## config.mk

```make
export PLATFORM = asap7
export DESIGN_NAME = dmem_arbiter
export DESIGN_NICKNAME = d
export VERILOG_FILES = /design/src/rtl/dmem_arbiter_pkg.sv /design/src/rtl/dmem_arb_starve.sv /design/src/rtl/dmem_arbiter.sv
export SDC_FILE = /design/constraint.sdc
export NUM_CORES = 1
export LEC_CHECK = 0
export BUFFER_PORTS_ARGS = -buffer_cell BUFx2_ASAP7_75t_R
export CAP_MARGIN = 0
export CORE_MARGIN = 2.5
export CORE_UTILIZATION = 30
export CORNER = TC
export CTS_BUF_LIST = BUFx8_ASAP7_75t_R
export DETAILED_ROUTE_END_ITERATION = 10
export HOLD_SLACK_MARGIN = 15.0
export PLACE_DENSITY = 0.8
export SYNTH_ARGS = -nofsm -noshare
export SYNTH_HDL_FRONTEND = slang
export SYNTH_SLANG_ARGS = --single-unit
```

## constraint.sdc

```tcl
# times in ps, capacitances in fF
create_clock -name clk -period 683 [get_ports clk]
set_input_delay 136.6 -clock clk [delete_from_list [all_inputs] [get_ports clk]]
set_output_delay 136.6 -clock clk [all_outputs]
set_load 2 [all_outputs]
```

## src/rtl/dmem_arbiter_pkg.sv

```systemverilog
// Shared types for the data-memory arbiter: read-owner and starvation-FSM encodings.
package dmem_arbiter_pkg;

  typedef enum logic [1:0] {
    OWN_NONE = 2'd0,
    OWN_PIPE = 2'd1,
    OWN_X    = 2'd2
  } owner_e;

  typedef enum logic {
    NORMAL  = 1'b0,
    FORCE_X = 1'b1
  } arb_state_e;

  localparam int STARVE_MAX_DEF = 4;

  // True when one more denied cycle brings the wait count up to the limit.
  function automatic logic starve_hit(input logic [3:0] cnt, input int max);
    logic [4:0] lim;
    lim = 5'(max);
    return ({1'b0, cnt} + 5'd1) == lim;
  endfunction

endpackage

```

## src/rtl/dmem_arb_starve.sv

```systemverilog
// Starvation guard: counts consecutive denied external requests and forces one
// external grant cycle once the count reaches STARVE_MAX.
module dmem_arb_starve
  import dmem_arbiter_pkg::*;
#(
  parameter int STARVE_MAX = STARVE_MAX_DEF
) (
  input  logic clk,
  input  logic clr,
  input  logic x_req,
  input  logic x_gnt,
  output logic force_x
);

  arb_state_e state, state_nxt;
  logic [3:0] wait_cnt, cnt_nxt;
  logic       denied;

  assign denied = x_req & ~x_gnt;

  always_ff @(posedge clk or posedge clr) begin
    if (clr) begin
      state    <= NORMAL;
      wait_cnt <= '0;
    end else begin
      state    <= state_nxt;
      wait_cnt <= cnt_nxt;
    end
  end

  always_comb begin
    state_nxt = state;
    cnt_nxt   = '0;
    if (denied) cnt_nxt = wait_cnt + 4'd1;
    case (state)
      NORMAL:  if (denied && starve_hit(wait_cnt, STARVE_MAX)) state_nxt = FORCE_X;
      FORCE_X: state_nxt = NORMAL;
      default: state_nxt = NORMAL;
    endcase
  end

  assign force_x = (state == FORCE_X);

endmodule

```

## src/rtl/dmem_arbiter.sv

```systemverilog
// Single-port data RAM arbiter between the MEM stage (default priority) and an
// external loader/debug port. Define ARB_STATS_EN to add the stat_conflicts counter.
module dmem_arbiter
  import dmem_arbiter_pkg::*;
#(
  parameter int STARVE_MAX = STARVE_MAX_DEF,
  parameter int AW         = 32,
  parameter int DW         = 32
) (
  input  logic          clk,
  input  logic          clr,
  input  logic          p_req,
  input  logic          p_we,
  input  logic [AW-1:0] p_addr,
  input  logic [DW-1:0] p_wdata,
  output logic          p_stall,
  output logic [DW-1:0] p_rdata,
  output logic          p_rvalid,
  input  logic          x_req,
  input  logic          x_we,
  input  logic [AW-1:0] x_addr,
  input  logic [DW-1:0] x_wdata,
  output logic          x_gnt,
  output logic [DW-1:0] x_rdata,
  output logic          x_rvalid,
  output logic          ram_we,
  output logic [AW-1:0] ram_addr,
  output logic [DW-1:0] ram_din,
  input  logic [DW-1:0] ram_dout
`ifdef ARB_STATS_EN
  ,
  output logic [15:0]   stat_conflicts
`endif
);

  logic   force_x;
  logic   pipe_gnt;
  owner_e rd_owner;

  dmem_arb_starve #(.STARVE_MAX(STARVE_MAX)) u_starve (
    .clk     (clk),
    .clr     (clr),
    .x_req   (x_req),
    .x_gnt   (x_gnt),
    .force_x (force_x)
  );

  // Grants are suppressed while clr is held so nothing reaches the RAM during reset.
  always_comb begin
    x_gnt    = 1'b0;
    pipe_gnt = 1'b0;
    if (!clr) begin
      if (force_x) begin
        x_gnt    = x_req;
        pipe_gnt = p_req & ~x_req;
      end else begin
        pipe_gnt = p_req;
        x_gnt    = ~p_req & x_req;
      end
    end
  end

  assign p_stall  = p_req & ~pipe_gnt & ~clr;

  // Idle cycles leave the p_* values on the RAM bus with we low.
  assign ram_we   = x_gnt ? x_we    : (pipe_gnt & p_we);
  assign ram_addr = x_gnt ? x_addr  : p_addr;
  assign ram_din  = x_gnt ? x_wdata : p_wdata;

  always_ff @(posedge clk or posedge clr) begin
    if (clr)                   rd_owner <= OWN_NONE;
    else if (x_gnt && !x_we)   rd_owner <= OWN_X;
    else if (pipe_gnt && !p_we) rd_owner <= OWN_PIPE;
    else                       rd_owner <= OWN_NONE;
  end

  assign p_rvalid = (rd_owner == OWN_PIPE);
  assign x_rvalid = (rd_owner == OWN_X);
  assign p_rdata  = ram_dout;
  assign x_rdata  = ram_dout;

`ifdef ARB_STATS_EN
  always_ff @(posedge clk or posedge clr) begin
    if (clr)                                          stat_conflicts <= '0;
    else if (p_req && x_req && stat_conflicts != 16'hFFFF) stat_conflicts <= stat_conflicts + 16'd1;
  end
`endif

endmodule

```

==> results of run 1 <==
[critical path, delay by kind of cell]
family / cells / cell delay, ps
compound gates: 1 / 18
simple gates: 1 / 41
buf+inv: 3 / 141
[cell usage after synthesis]
cell / n
BUFx2: 73
AND3x1: 65
AO21x2: 50
AO21x1: 14
BUFx4f: 9
DFFASRHQNx1: 7
INVx1: 5
AND2x2: 4
NOR2x1: 3
AOI21x1: 2
BUFx3: 2
BUFx6f: 2
OA211x2: 2
OR3x1: 2
XOR2x2: 2
AND4x1: 1
AND5x1: 1
INVx2: 1
NAND2x1: 1
NOR2x2: 1
OA21x2: 1
OAI21x1: 1
TIEHIx1: 1
[logic make-up (layout without fill, tap and decap cells)]
group | after synthesis | in the layout | share of synthesized area
buffers and inverters | 92 | 216 | 0.296
AND/OR/NAND/NOR | 78 | 78 | 0.288
AO/OA/AOI/OAI | 70 | 70 | 0.291
flip-flops | 7 | 7 | 0.110
XOR/XNOR | 2 | 2 | 0.0133
other | 1 | 7 | 0.00182
[state kept, by name, summed over array words and instances, names as in the netlist]
| signal | count |
|---|---|
| u_starve.force_x | 1 |
| u_starve.wait_cnt | 4 |
| rd_owner | 2 |
[metrics by stage]
step | instance area (sq um) | power [uW] | util | setup slack, ps
floorplan | 24.3 | 44.6 | - | 293
finish | 35.0 | 78.0 | 0.455 | 184
global placement | 34.4 | 58.1 | 0.447 | 197
detailed placement | 34.4 | 58.5 | 0.447 | 192
CTS | 35.0 | 78.8 | 0.455 | 192
global route | 35.0 | 81.7 | 0.455 | 172
[final cells by class]
cell class	count	area (sq um)	share of cell area
Timing Repair Buffer	206	15.1	0.431
Multi-Input combinational cell	150	14.3	0.407
Sequential cell	7	2.65	0.0758
Tap cell	64	1.87	0.0533
Clock buffer	3	0.525	0.0150
Tie cell	7	0.306	0.00875
Inverter	6	0.277	0.00791
Clock inverter	1	0.0437	0.00125
[metal layers]
metal,part of all wire,track usage
M7,0,0
M6,0.016,0.0107
M5,0.18,0.0658
M4,0.22,0.0694
M3,0.32,0.0919
M2,0.26,0.0949
[final timing paths]
kind,start,endpoint,depth (start not counted)
max,x_req,ram_addr[17],5
min,u_starve.wait_cnt[3],u_starve.force_x,1
max reg2reg,u_starve.force_x,u_starve.force_x,4
min reg2reg,u_starve.wait_cnt[3],u_starve.force_x,1
max in group asynchronous,clr,u_starve.wait_cnt[1],2
min in group asynchronous,clr,rd_owner[0],2
[where the power goes]
part | switching, uW | internal [uW] | total, uW | leakage, uW
combinational | 21.1 | 28.1 | 49.2 | 0.0277
sequential | 0.593 | 7.93 | 8.53 | 0.00103
clock | 5.22 | 15.1 | 20.3 | 0.000742
==> flow_summary.json, run 1 <==
{
  "ios": 299,
  "yosys.area.top_type": "AND3x1",
  "drt-m2-wl_um": 296,
  "grt_pass1_wl_um": 1560,
  "synthCells": 250,
  "ys_seq_area_frac": 0.110,
  "fin_crit_ps": 499,
  "fin_skew_ps": 0.595,
  "drive_above_1_share": 0.711,
  "hold_path.class": "reg2reg",
  "drc": 0,
  "dr.pass1.iters": 4,
  "avgSynthCellArea_sq_um": 0.0963,
  "cp_data_required_time_ps": 546,
  "grt_pass1_vias": 2684,
  "area_growth_pct": 45.4,
  "vias": 2813,
  "finalSetupTns_ps": 0,
  "rsz0062_at_grt": "false",
  "gr-total-overflow": 0,
  "viasPerCell": 6.34,
  "cts_sinks": 7,
  "synth_top_area_frac": 0.236,
  "cts.hold.buffers_added": 0,
  "antenna_left": 0,
  "final_cell_mix": "BUFx2 (202), AND3x1 (65), AO21x2 (50)",
  "p_per_area_nw_per_um2": 2230,
  "finalCritPeriodShare": 0.731,
  "finalHoldViolCount": 0,
  "dp_hpwl_um": 1020,
  "finalNetCount": 547,
  "endpoint_kind": "primary output",
  "layout_commonest_cell": "BUFx2",
  "cpMostUsedCell": "BUFx2",
  "clk_pin_slew_ps": 10,
  "finalNonFillerCells": 444,
  "crit_type": "in2out",
  "start_kind": "input port",
  "place_inst": 440,
  "cts_tree": "built",
  "status": "finished clean",
  "critPathArrivalTime_ps": 363,
  "htree_levels": 1,
  "ff2ff_setup_slack_ps": 436,
  "num_antenna_cells": 0,
  "setup_viol": 0,
  "ys.warnings.count": 1,
  "rows": 32,
  "clk_path_buf_depth": 2,
  "route.m3.wl_um": 362,
  "synth_area_leaders": "AND3x1 (24%), BUFx2 (22%), AO21x2 (21%)",
  "cp_slowest_cell": "BUFx3",
  "dieHeight_um": 14.0,
  "num-fill-cells": 416,
  "fmax_mhz": 2000,
  "clock_latency_ps": 41,
  "leakage_uw": 0.0295,
  "tightest_slew_ps": 186,
  "whs_ps": 73.3,
  "cts-resized-gates": 0,
  "cts-root-buf": "BUFx8",
  "wl_m4_um": 245,
  "die-area_sq_um": 195,
  "coreArea_sq_um": 77.0,
  "grt_max_degree": 66,
  "synth_area_sq_um": 24.1,
  "portBuffers": 202,
  "wl_per_cell_um": 2.55,
  "chipWidth_um": 14.0,
  "initial_core_util": 0.313,
  "cts_buffers": 3,
  "crit_path_max_incr_delay_ps": 66,
  "crit_fanout": 40,
  "synth_seq_cells": 7,
  "cts_setup_buffers": 0,
  "drt_wl_total_um": 1130,
  "slew_headroom": 0.418,
  "maxSlewViolCount": 0,
  "cap_violations": 0,
  "worstPathCellList": "BUFx2 > BUFx3 > AND3x1 > AO21x2 > BUFx2",
  "drt_iter0_markers": 47,
  "gp_congestion": 0.543,
  "yosysUniqueCellTypes": 23,
  "track_usage": 0.0642,
  "irDropWorstVdd_v": 0.000660
}
Note: power is estimated with default switching activity, not from simulation.
==> run 2, diff against run 1 <==
Settings changed: ABC_AREA from default to 1, PLACE_DENSITY 0.8 to 0.74.
Clock period 683 ps to 440 ps, I/O delays scaled along.
==> run 2 against run 1 <==
Net effect: register-to-register slack got worse by 220 ps; flip-flop and latch count unchanged; power increased by 75%; core utilization decreased by 3.7 points; critical path depth unchanged; global-route usage decreased by 0.35 points; critical path type is now reg2out.
==> flow_summary.json, run 2 <==
{
  "num_antenna_cells": 0,
  "whs_ps": 59.8,
  "regToRegEndpoint": "u_starve.wait_cnt[3]",
  "yosys.area_share.simple": 0.0781,
  "synthXorXnorAreaFrac": 0.0100,
  "drive_above_1_share": 0.483,
  "finalCritPeriodShare": 0.916,
  "seq_area_sq_um": 2.65,
  "synth-compound-area-share": 0.479,
  "cts_sinks": 7,
  "synthMostInstantiatedCell": "OAI21x1",
  "finalNetCount": 625,
  "cts_tree": "built",
  "grt_max_degree": 66,
  "yosys.area.top_type": "OAI21x1",
  "cts-resized-gates": 0,
  "gr-total-overflow": 0,
  "synthFlopType": "DFFASRHQNx1",
  "cp_data_required_time_ps": 352,
  "layout_commonest_cell": "BUFx2",
  "area_growth_pct": 34.1,
  "synth_common_cells": "OAI21x1 (130), INVx1 (72), BUFx2 (64), NOR2x1 (8)",
  "drt_wl_total_um": 1230,
  "wl_m4_um": 260,
  "synthAdderAreaFrac": 0,
  "ys_async_sr_fraction": 1.00,
  "synth_seq_cells": 7,
  "die-area_sq_um": 235,
  "dr.pass1.iters": 3,
  "cts-root-buf": "BUFx8",
  "coreArea_sq_um": 102,
  "grt_pass1_wl_um": 1790,
  "yosysUniqueCellTypes": 23,
  "grt_pass1_vias": 3093,
  "cts_buffers": 3,
  "wl_per_cell_um": 2.32,
  "slew_headroom": 0.428,
  "start_kind": "register",
  "viasPerCell": 5.78,
  "route.m3.wl_um": 394,
  "clock_latency_ps": 41,
  "crit_type": "reg2out",
  "p_per_area_nw_per_um2": 3190,
  "final_util": 0.418,
  "cts.hold.buffers_added": 0,
  "status": "finished clean",
  "critPathLaunch": "u_starve.force_x",
  "maxSlewViolCount": 0,
  "critPathArrivalTime_ps": 315,
  "reg2reg_depth": 4,
  "num-fill-cells": 529,
  "portBuffers": 202,
  "clk_pin_slew_ps": 10,
  "setup_viol": 0,
  "synth_comb_area_leader": "compound AO/OA/AOI/OAI gates",
  "vias": 3075,
  "drc": 0,
  "cts_setup_buffers": 0,
  "multi_input_area_sq_um": 18.1,
  "leakage_uw": 0.0314,
  "drt-m2-wl_um": 347,
  "irDropWorstVdd_v": 0.00105,
  "finalHoldViolCount": 0,
  "drt_iter0_markers": 31,
  "tightest_slew_ps": 183,
  "largest_reg_flops": 4,
  "track_usage": 0.0606,
  "gp_congestion": 0.530,
  "ff2ff_setup_slack_ps": 215,
  "endpoint_kind": "primary output",
  "largest-register": "u_starve.wait_cnt",
  "final_cell_mix": "BUFx2 (202), OAI21x1 (130), INVx1 (73)",
  "htree_levels": 1,
  "fin_skew_ps": 0.628,
  "finalSetupTns_ps": 0,
  "hold_path.class": "in2async",
  "initial_core_util": 0.312,
  "rsz0062_at_grt": "false",
  "cp-endpoint": "ram_addr[24]",
  "antenna_left": 0,
  "ys_seq_area_frac": 0.0831,
  "crit_fanout": 65,
  "synth_area_leaders": "OAI21x1 (47%), BUFx2 (15%), INVx1 (9.9%)",
  "clk_path_buf_depth": 2,
  "cap_violations": 0,
  "ys.warnings.count": 1,
  "synthCells": 325,
  "fin_crit_ps": 403,
  "chipWidth_um": 15.3,
  "fmax_mhz": 2480,
  "r2r_start": "u_starve.force_x",
  "synth_top_area_frac": 0.475,
  "ios": 299,
  "dp_hpwl_um": 1130,
  "rows": 37,
  "dieHeight_um": 15.3,
  "synth_area_sq_um": 31.9,
  "avgSynthCellArea_sq_um": 0.0982
}
[run 2: per-layer routing]
metal  GRT usage  vias to the layer above  part of all wire
M4        0.0564                      161              0.21
M7             0                        -                 0
M1             -                     1209                 -
M2         0.107                     1394              0.28
M6       0.00782                        0             0.011
M5        0.0543                       46              0.18
M3        0.0865                      265              0.32
[run 2: layout make-up]
type	count	area share
Sequential cell	7	0.0620
Clock inverter	1	0.00102
Tap cell	74	0.0504
Clock buffer	3	0.0123
Multi-Input combinational cell	157	0.423
Tie cell	7	0.00715
Inverter	75	0.0787
Timing Repair Buffer	208	0.366
[run 2: per-stage QoR]
step | total power [uW] | area [sq um] | cells | worst slack (ps)
floorplan | 83.5 | 32.2 | 331 | 149
global placement | 106 | 42.2 | 528 | 79.1
detailed placement | 108 | 42.2 | 528 | 75.4
CTS | 139 | 42.8 | 532 | 76.4
global route | 143 | 42.8 | 532 | 27.3
finish | 137 | 42.8 | 532 | 37.0
[run 2: worst min path at each step]
stage,endpoint,from,slack (ps)
CTS,u_starve.force_x,clr,59
finish,rd_owner[1],clr,60
global placement,u_starve.wait_cnt[3],u_starve.wait_cnt[3],78
detailed placement,u_starve.wait_cnt[3],u_starve.wait_cnt[3],80
floorplan,rd_owner[0],clr,72
global route,u_starve.wait_cnt[3],clr,61
[run 2: cells by family (layout without fill, tap and decap cells)]
group,after synthesis,after routing
AO/OA/AOI/OAI,131,131
buffers and inverters,160,287
XOR/XNOR,2,2
other,1,7
AND/OR/NAND/NOR,24,24
flip-flops,7,7
[run 2: critical path: stages (launching register included)]
cell,delay (ps)
DFFASRHQNx1,70
AND2x2,32
BUFx10,35
OAI21x1,41
OAI21x1,18
BUFx2,26
[run 2: power by group]
group / internal, uW / switching (uW)
Sequential: 12.3 / 0.685
Combinational: 41.6 / 51.4
Clock: 23.3 / 7.31
==> run 3, diff against run 2 <==
==> constraint.sdc (replaced) <==
# times in ps, capacitances in fF
create_clock -name clk -period 440 [get_ports clk]
set_input_delay 132 -clock clk [delete_from_list [all_inputs] [get_ports clk]]
set_output_delay 132 -clock clk [all_outputs]
set_load 2 [all_outputs]
==> run 3 against run 2 <==
Net effect: first-iteration DRC count increased by 87%; combinational power increased by 1%; non-clock buffer count increased by 5; clock skew about the same; critical path type is now in2out; power increased by 1.0%; flip-flop and latch count unchanged; critical endpoint is now ram_din[19]; setup slack got worse by 35 ps; count of clock-buffer cells in the layout unchanged; core utilization increased by 0.54 points; maximum frequency decreased by 7.9%; highest routed layer unchanged.
==> flow_summary.json, run 3 (synthesis gave the netlist of run 2 again) <==
{
  "status": "finished clean",
  "drt_wl_total_um": 1230,
  "die-area_sq_um": 235,
  "fmax_mhz": 2280,
  "layout_commonest_cell": "BUFx2",
  "start_kind": "input port",
  "hold_path.class": "reg2reg",
  "wl_m4_um": 253,
  "clk_path_buf_depth": 2,
  "cap_violations": 0,
  "cp_slowest_cell": "OAI21x1",
  "htree_levels": 1,
  "cts_buffers": 3,
  "crit_fanout": 35,
  "largest-register": "u_starve.wait_cnt",
  "finalHoldViolCount": 0,
  "clock_latency_ps": 41,
  "cp_data_required_time_ps": 308,
  "critPathArrivalTime_ps": 306,
  "cts_sinks": 7,
  "leakage_uw": 0.0322,
  "setup_viol": 0,
  "track_usage": 0.0613,
  "initial_core_util": 0.312,
  "ios": 299,
  "finalNetCount": 630,
  "route.m3.wl_um": 388,
  "worstPathCellList": "BUFx2 > AND2x2 > BUFx10 > OAI21x1 > OAI21x1 > BUFx2",
  "portBuffers": 202,
  "dieHeight_um": 15.3,
  "vias": 3162,
  "rsz0062_at_grt": "false",
  "drt_iter0_markers": 58,
  "largest_reg_flops": 4,
  "finalCritPeriodShare": 0.995,
  "fin_crit_ps": 438,
  "cts_setup_buffers": 0,
  "clk_pin_slew_ps": 10,
  "crit_path_max_incr_delay_ps": 32,
  "chipWidth_um": 15.3,
  "coreArea_sq_um": 102,
  "drc": 0,
  "drt-m2-wl_um": 360,
  "viasPerCell": 5.89,
  "num_antenna_cells": 0,
  "maxSlewViolCount": 0,
  "wl_per_cell_um": 2.29,
  "whs_ps": 81.1,
  "cts_tree": "built",
  "gr-total-overflow": 0,
  "slew_headroom": 0.707,
  "cts.hold.buffers_added": 0,
  "cts-root-buf": "BUFx8",
  "gp_congestion": 0.533,
  "finalSetupTns_ps": 0,
  "cp_top_family": "buffers and inverters",
  "grt_pass1_wl_um": 1820,
  "rows": 37,
  "endpoint_kind": "primary output",
  "fin_skew_ps": 0.589,
  "drive_above_1_share": 0.488,
  "antenna_left": 0,
  "grt_pass1_vias": 3218,
  "tightest_slew_ps": 93.6,
  "p_per_area_nw_per_um2": 3180,
  "dr.pass1.iters": 3,
  "crit_type": "in2out",
  "irDropWorstVdd_v": 0.00126,
  "final_cell_mix": "BUFx2 (202), OAI21x1 (130), INVx1 (73)",
  "cts-resized-gates": 0,
  "area_growth_pct": 35.8,
  "worstPathBufferInverterCount": 3,
  "grt_max_degree": 36,
  "dp_hpwl_um": 1140
}
==> run 3: changes by cell type in the layout (fill, tap and decap cells not counted), sizes merged <==
cell	previous run	this run
BUF	211	216
==> run 3: per-layer routing <==
| metal | part of all wire | track usage | vias to the layer above |
|---|---|---|---|
| M7 | 0 | 0 | - |
| M6 | 0.011 | 0.00782 | 0 |
| M5 | 0.17 | 0.0518 | 46 |
| M4 | 0.21 | 0.0555 | 166 |
| M3 | 0.32 | 0.0897 | 281 |
| M2 | 0.29 | 0.109 | 1450 |
| M1 | - | - | 1219 |
==> run 3: tightest hold or removal path, cell delays in order (launching register included) <==
cell         delay, ps
DFFASRHQNx1         63
INVx1               13
OAI21x1              9
AOI21x1              8
==> run 3: layout make-up <==
type	count	area [sq um]
fill	525	59.1
multi-input combinational	157	18.1
timing repair buffer	213	16.2
inverter	75	3.37
sequential	7	2.65
tap	74	2.16
clock buffer	3	0.525
tie	7	0.306
clock inverter	1	0.0437
==> run 3: final timing paths <==
path | start | to | cells past startpoint | slack (ps)
setup / recovery | p_req | ram_din[19] | 6 | 2
hold / removal | u_starve.wait_cnt[3] | u_starve.wait_cnt[3] | 3 | 81
setup reg to reg | u_starve.force_x | u_starve.wait_cnt[3] | 4 | 229
hold reg to reg | u_starve.wait_cnt[3] | u_starve.wait_cnt[3] | 3 | 81
max in group asynchronous | clr | u_starve.wait_cnt[1] | 3 | 300
min in group asynchronous | clr | u_starve.wait_cnt[2] | 3 | 120
==> run 3: metrics by stage <==
stage / total power [uW] / std cells / utilization / setup WS, ps / instance area (sq um)
after CTS: 140 / 537 / 0.423 / 10.6 / 43.4
after floorplan: 83.5 / 331 / - / 61.1 / 32.2
after detailed placement: 109 / 533 / 0.417 / 10.4 / 42.8
final: 138 / 537 / 0.423 / 2.23 / 43.4
after global routing: 146 / 537 / 0.423 / 0.229 / 43.4
after global placement: 108 / 533 / 0.417 / 14.1 / 42.8
==> run 3: where the power goes <==
group	total [uW]	switching [uW]	internal, uW
Clock	30.8	7.45	23.4
Sequential	13.0	0.695	12.3
Combinational	94.3	51.6	42.7
Total	138	59.7	78.4
